## src/rtl/cpu_controller.sv

```systemverilog
`default_nettype none
// ============================================================================
// Module  : cpu_controller
// Brief   : 8-phase instruction sequencer for the accumulator CPU; decodes the
//           opcode into datapath strobes. Optional CTRL_SINGLE_STEP_EN adds a
//           step input that gates the fetch phase.
// Revision: 1.0 - initial release
// ============================================================================
module cpu_controller (
    input  logic       clk,
    input  logic       rst,
    input  logic [2:0] opcode,
    input  logic       zero,
`ifdef CTRL_SINGLE_STEP_EN
    input  logic       step,
`endif
    output logic       sel,
    output logic       rd,
    output logic       ld_ir,
    output logic       inc_pc,
    output logic       ld_pc,
    output logic       ld_ac,
    output logic       wr,
    output logic       data_e,
    output logic       halt,
    output logic [2:0] phase,
    output logic       instr_done
);

    localparam logic [2:0] c_OP_HLT = 3'd0;
    localparam logic [2:0] c_OP_SKZ = 3'd1;
    localparam logic [2:0] c_OP_ADD = 3'd2;
    localparam logic [2:0] c_OP_LDA = 3'd5;
    localparam logic [2:0] c_OP_STO = 3'd6;
    localparam logic [2:0] c_OP_JMP = 3'd7;

    localparam logic [2:0] c_PH0 = 3'd0;
    localparam logic [2:0] c_PH1 = 3'd1;
    localparam logic [2:0] c_PH2 = 3'd2;
    localparam logic [2:0] c_PH3 = 3'd3;
    localparam logic [2:0] c_PH4 = 3'd4;
    localparam logic [2:0] c_PH5 = 3'd5;
    localparam logic [2:0] c_PH6 = 3'd6;
    localparam logic [2:0] c_PH7 = 3'd7;

    logic [2:0] r_phase;
    logic       r_halted;
    logic       w_aluop;
    logic       w_hlt_enter;
    logic       w_advance;

    // ADD, AND, XOR and LDA are contiguous encodings 2..5
    assign w_aluop     = (opcode >= c_OP_ADD) && (opcode <= c_OP_LDA);
    assign w_hlt_enter = (r_phase == c_PH4) && (opcode == c_OP_HLT);

`ifdef CTRL_SINGLE_STEP_EN
    logic r_step_pending;

    assign w_advance = (r_phase != c_PH0) || step || r_step_pending;

    always_ff @(posedge clk) begin
        if (rst) begin
            r_step_pending <= 1'b0;
        end else if ((r_phase == c_PH0) && !r_halted && w_advance) begin
            r_step_pending <= 1'b0;
        end else if (step) begin
            r_step_pending <= 1'b1;
        end
    end
`else
    assign w_advance = 1'b1;
`endif

    always_ff @(posedge clk) begin
        if (rst) begin
            r_phase  <= c_PH0;
            r_halted <= 1'b0;
        end else if (!r_halted) begin
            if (w_hlt_enter) begin
                r_halted <= 1'b1;
            end else if (w_advance) begin
                r_phase <= r_phase + 3'd1;
            end
        end
    end

    assign phase = r_phase;

    always_comb begin
        sel        = 1'b0;
        rd         = 1'b0;
        ld_ir      = 1'b0;
        inc_pc     = 1'b0;
        ld_pc      = 1'b0;
        ld_ac      = 1'b0;
        wr         = 1'b0;
        data_e     = 1'b0;
        halt       = 1'b0;
        instr_done = 1'b0;
        if (r_halted) begin
            halt = 1'b1;
        end else begin
            case (r_phase)
                c_PH0: begin
                    sel = 1'b1;
                end
                c_PH1: begin
                    sel = 1'b1;
                    rd  = 1'b1;
                end
                c_PH2, c_PH3: begin
                    sel   = 1'b1;
                    rd    = 1'b1;
                    ld_ir = 1'b1;
                end
                c_PH4: begin
                    inc_pc = 1'b1;
                    halt   = (opcode == c_OP_HLT);
                end
                c_PH5: begin
                    rd = w_aluop;
                end
                c_PH6: begin
                    // zero only matters here, where SKZ decides to skip
                    rd     = w_aluop;
                    inc_pc = (opcode == c_OP_SKZ) && zero;
                    ld_pc  = (opcode == c_OP_JMP);
                    data_e = (opcode == c_OP_STO);
                end
                c_PH7: begin
                    rd         = w_aluop;
                    ld_ac      = w_aluop;
                    ld_pc      = (opcode == c_OP_JMP);
                    wr         = (opcode == c_OP_STO);
                    data_e     = (opcode == c_OP_STO);
                    instr_done = 1'b1;
                end
                default: begin
                    sel = 1'b0;
                end
            endcase
        end
    end

endmodule
`default_nettype wire

```

## config.mk

```make
export PLATFORM = ihp-sg13g2
export DESIGN_NAME = cpu_controller
export DESIGN_NICKNAME = d
export VERILOG_FILES = /design/src/rtl/cpu_controller.sv
export SDC_FILE = /design/constraint.sdc
export NUM_CORES = 1
export LEC_CHECK = 0
export ABC_AREA = 1
export BUFFER_PORTS_ARGS = -buffer_cell sg13g2_buf_2
export CORE_AREA = 22 22 85 88
export CTS_BUF_LIST = sg13g2_buf_8
export CTS_CLUSTER_SIZE = 5
export DETAILED_ROUTE_END_ITERATION = 8
export DIE_AREA = 0 0 107 110
export GPL_TIMING_DRIVEN = 0
export PLACE_DENSITY_LB_ADDON = 0.15
export SYNTH_ARGS = -nofsm -noshare
export SYNTH_HDL_FRONTEND = slang
export SYNTH_SLANG_ARGS = --single-unit
```

## constraint.sdc

```tcl
create_clock -name clk -period 0.88 [get_ports clk]
set_input_delay 0.044 -clock clk [delete_from_list [all_inputs] [get_ports clk]]
set_output_delay 0.044 -clock clk [all_outputs]
set_load 0.05 [all_outputs]
```

==> results of run 1 <==
sequential cells by signal, indices dropped and copies added, names as in the netlist:
register / cells
phase: 3
r_halted: 1
report_power, final:
group / switching, uW / internal, uW / total, uW
Sequential: 10.5 / 264 / 274
Clock: 63.5 / 249 / 313
Combinational: 94.4 / 49.8 / 144
Total: 168 / 563 / 731
worst max-delay path, cell delays in order (launching register included):
cell and delay, ns:
dfrbpq_2 0.19, inv_4 0.03, nand3_1 0.10, nor4_2 0.13, and2_2 0.15, buf_8 0.09
through the flow:
step           util (%)  instance area (um2)  hold slack [ns]  TNS [ns]
2_1_floorplan         -                  611           0.0967    -0.647
3_3_place_gp       19.2                  775            0.169         0
3_5_place_dp       19.2                  775            0.171         0
4_1_cts            22.9                  924           0.0475         0
5_1_grt            24.7                 1000           0.0494  -0.00675
6_report           24.7                 1000           0.0459         0
repair_timing:
action,in CTS,in global routing
pin swaps,5,4
setup buffers,7,8
gates resized for setup,4,4
hold buffers,0,0
endpoints found under the setup margin,4,9
gates cloned,0,0
hold endpoints to repair,0,0
routing by layer:
metal | vias to the layer above | track usage, % | routed length, um
Metal5 | - | 0 | 0
Metal2 | 174 | 4.62 | 787
Metal4 | 0 | 0 | 10
Metal3 | 2 | 3.57 | 913
Metal1 | 227 | - | -
logic make-up after synthesis:
kind of cell / after synthesis
compound gates: 4
other cells: 1
flops: 4
buf+inv: 6
simple gates: 30
final cells by class:
| cell class | instances | area share, % |
|---|---|---|
| multi-input cells | 34 | 33.4 |
| clock buffers | 3 | 7.08 |
| flip-flops and latches | 4 | 20.3 |
| repair buffers | 33 | 31.8 |
| inverters | 6 | 4.54 |
| tie cells | 4 | 2.90 |
cells in the final DEF, fill, tap and decap left out:
cell type,synthesis,final
buf_2,0,17
buf_1,0,12
nand3_1,8,8
nand2_1,6,6
buf_8,0,5
a21oi_1,4,4
dfrbpq_2,0,4
tiehi,1,4
nor2_2,3,3
inv_1,4,3
inv_4,1,2
nor3_2,0,2
nor2_1,2,2
nand2b_1,2,2
nor2b_1,2,2
buf_4,0,2
nand2_2,1,1
inv_2,1,1
nor4_2,1,1
and2_2,0,1
and3_2,0,1
nor3_1,3,1
worst max-delay path by stage:
stage / startpoint / endpoint / slack (ns) / depth (start not counted)
after global routing: phase[0]$_SDFFE_PP0P_ / phase[1]$_SDFFE_PP0P_ / -0.006 / 6
after detailed placement: r_halted$_SDFF_PP0_ / wr / 0.04 / 5
after floorplan: phase[2]$_SDFFE_PP0P_ / wr / -0.22 / 3
final: r_halted$_SDFF_PP0_ / wr / 0.05 / 5
after CTS: r_halted$_SDFF_PP0_ / wr / 0.003 / 5
after global placement: r_halted$_SDFF_PP0_ / wr / 0.04 / 5
==> metrics.txt, run 1 <==
status=finished clean; CP Max Fanout=2; Pwr Total=731 uW; Peak Freq=1.20 GHz; H-Tree Depth=1; clock-pin slew on the worst setup and hold paths=0.02 ns; Post-layout nets=92; RSZ-0062 raised after global routing=yes; mux share of post-synthesis cell area=0%; initial antenna violation count=0; largest net degree at the start of global routing=8; main flop type after synthesis=dfrbpq_1; Via density=4.80; number of fill cells=298; CTS tree=done; Synth cell types=17; footprint of the multi-input gates=334 um2; clk sinks=4; Initial Util=13.9%; Startpoint Class=flip-flop; clk root buf=buf_8; main area contributors after synthesis=dfrbpq_1 (35%), nand3_1 (13%), nand2_1 (7.8%), a21oi_1 (6.5%), nor2_2 (5.8%); Worst Setup End Kind=output pin; dominant cell type by area after synthesis=dfrbpq_1; simple logic cell fraction of the synthesized area=50.2%; crit path kind=flip-flop to output pin; Skew-Pair Late Insertion Delay=0.12 ns; first drt pass iteration count=2; Worst R2R Start=phase[0]$_SDFFE_PP0P_; Post-Place Setup Slack=0.0414 ns; Die H=110 um; FF-to-FF setup slack=0.06 ns; Die Width=107 um; Setup violations, final=0; Post-Synthesis Cells=45; Layout area overhead=78.3%; core region area=4040 um2; min-delay worst type=primary input to flip-flop; CTS buffer count=3; minimum clock period=0.835 ns; xor/xnor share of the synthesized area=0%; CP required=0.84 ns; worst-case clock skew=0.0000521 ns; final hold vios=0; hold depth=2; fin. max-slew vios=0; top-area cell type share of the netlist area=35.0%; die footprint=11,800 um2; # IOs=19; dpl cells=66; maxcap violations=0; worst r2r dst=phase[1]$_SDFFE_PP0P_; fraction of layout cells with a size suffix above 1=47.6%; Pwr per Cell Area=731 nW/um2; worst path arrival time=0.79 ns; synthesized area=561 um2; Tap Count=0; ant diodes=0; Post-Layout Cell Count=84; global-route wire length before repair=2.51 mm; Remaining DRCs=0; First DRT Iteration DRCs=13; max_slew headroom=94.7%; Mean Syn Cell Area=12.5 um2; Final ANT Viol Nets=0; post-route setup slack=0.0453 ns; main combinational cell family by area after synthesis=simple AND/OR/NAND/NOR gates; Wirelength per Cell=20.4 um; Clock Tree Buf Depth=2; register area share after synthesis=35.0%; number of placement rows=17; hold path start=rst; register area=203 um2; Hold EP=r_halted$_SDFF_PP0_; DP Wirelength=1.38 mm; Max rail drop VDD=0.00739 V; static leakage=0.194 uW; total gr overflow=0; R2R depth=6; GPL Wtd Cong=0.471; Total GRT Usage=2.02%; Yosys reg bits=4; yosys warns=1; WL final=1.71 mm; Final period util=94.8%; IO Port Bufs=18; synth cell count leaders=nand3_1 (8), nand2_1 (6), a21oi_1 (4), dfrbpq_1 (4), inv_1 (4); total number of vias=403; max-fanout violation count=0; vias in the first global route=420; Slew @ Worst Pin=0.133 ns; complex-gate fraction of the synthesized area=6.47%; most common cell in the netlist=nand3_1
Note: power is estimated with default switching activity, not from simulation.
==> run 2: changes to the inputs <==
- ABC_AREA: 1 -> not set
- GPL_ROUTABILITY_DRIVEN: not set -> 0
==> run 2 against run 1 <==
The flow now finishes with violations (setup timing). Global-route usage shrank 0.13 points. Via count shrank 16%. Sequential power about the same. Core utilization is 1.8 points lower. Clock power increased by 6%. Worst setup slack worse by 0.058 ns. Critical path depth did not move. Power up 3.6%. Non-clock buffer count shrank 10. Register-to-register slack better by 0.03 ns. Highest routed layer is now Metal3.
==> metrics.txt, run 2 <==
Worst R2R Start=phase[1]$_SDFFE_PP0P_; crit path kind=flip-flop to output pin; CP required=0.84 ns (about the same); synthesized area=523 um2 (-6.8%); static leakage=0.199 uW (+2.9%); Post-layout nets=74 (-20%); clk sinks=4 (unchanged); fin. max-slew vios=0 (unchanged); Die Width=107 um (unchanged); main area contributors after synthesis=dfrbpq_1 (38%), nor2_1 (9.7%), nor2b_1 (8.7%), xnor2_1 (5.6%), nor4_2 (4.2%); first drt pass iteration count=3 (+1); Final period util=101% (+6.6 points); share of power burned in combinational logic=19.9% (+0.2 points); Total GRT Usage=1.89% (-0.13 points); Die H=110 um (unchanged); FF-to-FF setup slack=0.09 ns (+0.03 ns); Wirelength per Cell=22.6 um (+11%); Layout area overhead=77.4%; clock-pin slew on the worst setup and hold paths=0.02 ns (about the same); dpl cells=58 (-12%); max_slew headroom=94.9% (+0.24 points); yosys warns=1 (unchanged); internal power=574 uW (+2.0%); Max rail drop VDD=0.00254 V (-66%); Via density=5.06 (+5.5%); DP Wirelength=1.20 mm (-13%); Remaining DRCs=0 (unchanged); largest net degree at the start of global routing=9 (+1); power share of the clock group=43.7% (+0.9 points); most frequent cells in the layout=buf_2 (13), buf_8 (8), nor2_1 (5); Final ANT Viol Nets=0 (unchanged); global-route wire length before repair=2.29 mm (-8.9%); Skew-Pair Late Insertion Delay=0.12 ns (about the same); Post-Synthesis Cells=37 (-18%); final core utilization=22.9% (-1.8 points); worst path arrival time=0.85 ns (+0.06 ns); dominant cell type by area after synthesis=dfrbpq_1; switching power=183 uW (+8.9%); Post-Layout Cell Count=67 (-20%); CTS buffer count=3 (unchanged); fraction of layout cells with a size suffix above 1=52.2% (+4.6 points); vias in the first global route=388 (-7.6%); die footprint=11,800 um2 (unchanged); RSZ-0062 raised after global routing=yes; sw frac=24.2% (+1.2 points); Tap Count=0 (unchanged); number of placement rows=17 (unchanged); Clock Tree Buf Depth=2 (unchanged); minimum clock period=0.893 ns (+0.0583 ns); top-area cell type share of the netlist area=37.5% (+2.5 points); max-fanout violation count=0 (unchanged); maxcap violations=0 (unchanged); max FFs per register=3 (unchanged); number of fill cells=301 (+1.0%); core region area=4040 um2 (unchanged); post-route setup slack=-0.0130 ns (-0.0583 ns); xor/xnor share of the synthesized area=8.33% (+8.3 points); total number of vias=339 (-16%); hold depth=2 (unchanged); Synth cell types=20 (+3); violated checks=setup timing; WL final=1.52 mm (-11%); mux share of post-synthesis cell area=0% (unchanged); Hold EP=r_halted$_SDFF_PP0_; Setup TNS=-0.0130 ns (-0.0130 ns); Initial Util=12.9% (-0.94 points); sequential power share=36.5% (-1.0 points); Startpoint Class=flip-flop; First DRT Iteration DRCs=8 (-5); R2R depth=5 (-1); most common cell in the netlist=nor2_1; Peak Freq=1.12 GHz (-6.5%); H-Tree Depth=1 (unchanged); CTS tree=done; final hold vios=0 (unchanged); IO Port Bufs=18 (unchanged); synth cell count leaders=nor2_1 (7), nor2b_1 (5), dfrbpq_1 (4); main flop type after synthesis=dfrbpq_1; Slew @ Worst Pin=0.127 ns (-0.00607 ns); complex-gate fraction of the synthesized area=7.64% (+1.2 points); total gr overflow=0 (unchanged); min-delay worst type=primary input to flip-flop; main combinational cell family by area after synthesis=simple AND/OR/NAND/NOR gates; register area share after synthesis=37.5% (+2.5 points); most common cell after layout, fill and taps aside=buf_2; register area=203 um2 (unchanged); hold path start=rst; CP Max Fanout=3 (+1); Worst Setup End Kind=output pin; Pwr Total=758 uW (+3.6%); ant diodes=0 (unchanged); Setup violations, final=1 (+1); # IOs=19 (unchanged); Mean Syn Cell Area=14.1 um2 (+13%); worst-case clock skew=0.00257 ns (+0.00251 ns); Yosys reg bits=4 (unchanged); worst r2r dst=phase[2]$_SDFFE_PP0P_; clk root buf=buf_8; status=complete, but fails checks; initial antenna violation count=0 (unchanged); simple logic cell fraction of the synthesized area=42.0% (-8.1 points); Pwr per Cell Area=817 nW/um2 (+12%); footprint of the multi-input gates=316 um2 (-5.4%)
[run 2: routing by layer]
layer | wire length [um] | global-route usage, % | vias to the layer above
Metal5 | 0 | 0 | -
Metal4 | 0 | 0 | 0
Metal3 | 881 | 3.47 | 0
Metal2 | 634 | 4.13 | 158
Metal1 | - | - | 181
[run 2: worst max-delay path by stage]
| stage | slack [ns] | depth (start not counted) | startpoint | endpoint |
|---|---|---|---|---|
| 2_1_floorplan | -0.15 | 3 | phase[1]$_SDFFE_PP0P_ | wr |
| 3_3_place_gp | -0.08 | 4 | phase[1]$_SDFFE_PP0P_ | wr |
| 3_5_place_dp | -0.09 | 4 | phase[1]$_SDFFE_PP0P_ | wr |
| 4_1_cts | -0.02 | 5 | phase[1]$_SDFFE_PP0P_ | wr |
| 5_1_grt | -0.08 | 5 | phase[1]$_SDFFE_PP0P_ | wr |
| 6_report | -0.01 | 5 | phase[1]$_SDFFE_PP0P_ | wr |
[run 2: area by class of cell]
| class | count | area share (%) |
|---|---|---|
| clock buffers | 3 | 7.63 |
| flip-flops and latches | 4 | 21.9 |
| clock inverters | 1 | 0.587 |
| multi-input cells | 29 | 34.1 |
| tie cells | 4 | 3.13 |
| repair buffers | 23 | 30.9 |
| inverters | 3 | 1.76 |
[run 2: kinds of logic (layout without fill, tap and decap cells)]
family	after synthesis	after routing
flops	4	4
simple gates	22	22
compound gates	4	4
other cells	1	4
buf+inv	3	30
xor+xnor	3	3
[run 2: power by group through the flow]
| stage | sequential (uW) | clock (uW) | combinational [uW] |
|---|---|---|---|
| 2_1_floorplan | 298 | 0 | 70.2 |
| 3_3_place_gp | 283 | 0 | 134 |
| 3_5_place_dp | 284 | 0 | 133 |
| 4_1_cts | 277 | 331 | 152 |
| 5_1_grt | 278 | 348 | 163 |
| 6_report | 276 | 331 | 151 |
[run 2: repair_timing]
item	4_1_cts	5_1_grt
gates resized for setup	8	5
cloned	0	0
pin swaps	1	2
endpoints found under the setup margin	4	7
hold endpoints to repair	0	0
hold buffers	0	0
setup buffers	4	1
[run 2: worst max-delay path, cell delays in order, from the launching register on]
cell      delay [ns]
dfrbpq_2        0.18
nor2b_2         0.12
nand4_1         0.11
buf_4           0.11
nor3_2          0.09
buf_8           0.11
[run 2: per-stage QoR]
stage	instance area (um2)	hold WS, ns	worst slack (ns)
2_1_floorplan	562	0.0968	-0.154
5_1_grt	927	0.0783	-0.0763
4_1_cts	878	0.0704	-0.0213
6_report	927	0.0632	-0.0130
3_5_place_dp	726	0.197	-0.0857
3_3_place_gp	726	0.196	-0.0774
==> run 3: changes to the inputs <==
- CORE_AREA: 22 22 85 88 -> 18 18 81 84
- DIE_AREA: 0 0 107 110 -> 0 0 99 102
==> run 3 against run 2 <==
The flow still finishes with violations (setup timing). Die area is 14% lower. First-iteration DRC count grew 100%. Register-to-register slack barely moved. Core utilization increased by 0.54 points. Via count is 10% lower. Critical path type unchanged. Highest routed layer unchanged.
==> metrics.txt, run 3 (synthesized netlist as in run 2, its figures left out) <==
Tap Count=0 (unchanged); Hold EP=r_halted$_SDFF_PP0_; Worst Setup End Kind=output pin; total number of vias=304 (-10%); switching power=180 uW (-2.0%); number of fill cells=299 (-0.66%); Slew @ Worst Pin=0.153 ns (+0.0257 ns); violated checks=setup timing; First DRT Iteration DRCs=16 (+8); Total GRT Usage=2.18% (+0.29 points); H-Tree Depth=1 (unchanged); clk sinks=4 (unchanged); hold_buf cts=0 (unchanged); sw frac=23.6% (-0.59 points); post-route setup slack=-0.00477 ns (+0.00820 ns); status=complete, but fails checks; maxcap violations=0 (unchanged); worst-case clock skew=0.000952 ns (-0.00161 ns); Setup TNS=-0.00477 ns (+0.00820 ns); most frequent cells in the layout=buf_2 (12), buf_8 (9), nor2_1 (5); Remaining DRCs=0 (unchanged); DP Wirelength=1.15 mm (-3.6%); fin. max-slew vios=0 (unchanged); Layout area overhead=80.2%; hold path start=rst; ant diodes=0 (unchanged); # IOs=19 (unchanged); max_slew headroom=93.9% (-1.0 points); Via density=4.54 (-10%); sequential power share=36.3% (-0.2 points); core region area=4010 um2 (-0.76%); die footprint=10,100 um2 (-14%); worst path arrival time=0.84 ns (about the same); Final ANT Viol Nets=0 (unchanged); Pwr per Cell Area=809 nW/um2 (-1.0%); Die Width=99 um (-7.5%); minimum clock period=0.885 ns (-0.00820 ns); hold depth=2 (unchanged); worst r2r dst=r_halted$_SDFF_PP0_; Die H=102 um (-7.3%); number of placement rows=17 (unchanged); WL final=1.47 mm (-2.8%); area post-placement=726 um2 (unchanged); clk root buf=buf_8; Initial Util=13.0% (+0.099 points); largest net degree at the start of global routing=9 (unchanged); Wirelength per Cell=22.0 um (-2.8%); static leakage=0.196 uW (-1.4%); Post-layout nets=74 (unchanged); internal power=581 uW (+1.3%); CTS tree=done; Final period util=101% (-0.93 points); max FFs per register=3 (unchanged); Pwr Total=761 uW (+0.50%); RSZ-0062 raised after global routing=yes; crit path kind=flip-flop to output pin; Max rail drop VDD=0.00567 V (+120%); Setup violations, final=1 (unchanged); final hold vios=0 (unchanged); clock-pin slew on the worst setup and hold paths=0.02 ns (about the same); max-fanout violation count=0 (unchanged); min-delay worst type=primary input to flip-flop; Clock Tree Buf Depth=2 (unchanged); CP Max Fanout=3 (unchanged); CP required=0.84 ns (about the same); fraction of layout cells with a size suffix above 1=52.2% (unchanged); most common cell after layout, fill and taps aside=buf_2; total gr overflow=0 (unchanged); first drt pass iteration count=2 (-1); R2R depth=4 (-1); Peak Freq=1.13 GHz (+0.93%); vias in the first global route=339 (-13%); Final Cell Area=942 um2 (+1.6%); Worst R2R Start=phase[1]$_SDFFE_PP0P_; share of power burned in combinational logic=21.0% (+1.1 points); Skew-Pair Late Insertion Delay=0.12 ns (about the same); Post-Place Setup Slack=-0.0805 ns (+0.00526 ns); FF-to-FF setup slack=0.10 ns (about the same); global-route wire length before repair=2.24 mm (-2.2%); IO Port Bufs=18 (unchanged); CTS buffer count=3 (unchanged); initial antenna violation count=0 (unchanged); power share of the clock group=42.7% (-1.0 points); Startpoint Class=flip-flop
run 3: power by group through the flow:
stage / logic (uW) / clock network [uW] / registers (uW)
floorplan: 70.2 / 0 / 298
global placement: 133 / 0 / 284
detailed placement: 133 / 0 / 284
CTS: 148 / 333 / 277
global route: 173 / 341 / 280
finish: 160 / 325 / 277
run 3: per-layer routing:
metal | global-route usage [%] | wire [um] | up-vias
Metal2 | 5.59 | 855 | 122
Metal3 | 3.34 | 616 | 0
Metal1 | - | - | 182
Metal5 | 0 | 0 | -
Metal4 | 0 | 0 | 0
run 3: worst max-delay path by stage:
stage	from	to	slack, ns	depth (start not counted)
after floorplan	phase[1]$_SDFFE_PP0P_	wr	-0.15	3
after global placement	phase[1]$_SDFFE_PP0P_	wr	-0.08	4
after detailed placement	phase[1]$_SDFFE_PP0P_	wr	-0.08	4
after CTS	phase[1]$_SDFFE_PP0P_	wr	-0.03	5
after global routing	phase[1]$_SDFFE_PP0P_	wr	-0.08	5
final	phase[1]$_SDFFE_PP0P_	wr	-0.005	5
run 3: timing repair:
action,CTS,global route
pin swaps,1,4
endpoints found under the setup margin,4,7
resized for setup,5,9
hold endpoints to repair,0,0
setup buffers,5,0
run 3: area by class of cell:
class | count | area (um2) | area share, %
Multi-Input combinational cell | 29 | 325 | 34.5
Timing Repair Buffer | 23 | 294 | 31.2
Sequential cell | 4 | 201 | 21.4
Clock buffer | 3 | 70.8 | 7.51
Tie cell | 4 | 29.0 | 3.08
Inverter | 3 | 16.3 | 1.73
Clock inverter | 1 | 5.44 | 0.578
run 3: metrics by stage:
stage	std cells	hold WS, ns	util [%]
2_1_floorplan	40	0.0968	-
4_1_cts	67	0.0702	21.9
6_report	67	0.0684	23.5
3_5_place_dp	58	0.196	18.1
5_1_grt	67	0.0865	23.5
3_3_place_gp	58	0.194	18.1
run 3: critical path, cell delays in order (launching register included):
cell and delay [ns]:
dfrbpq_2 0.18, nor2b_2 0.12, nand4_1 0.11, buf_4 0.11, nor3_2 0.09, buf_8 0.11
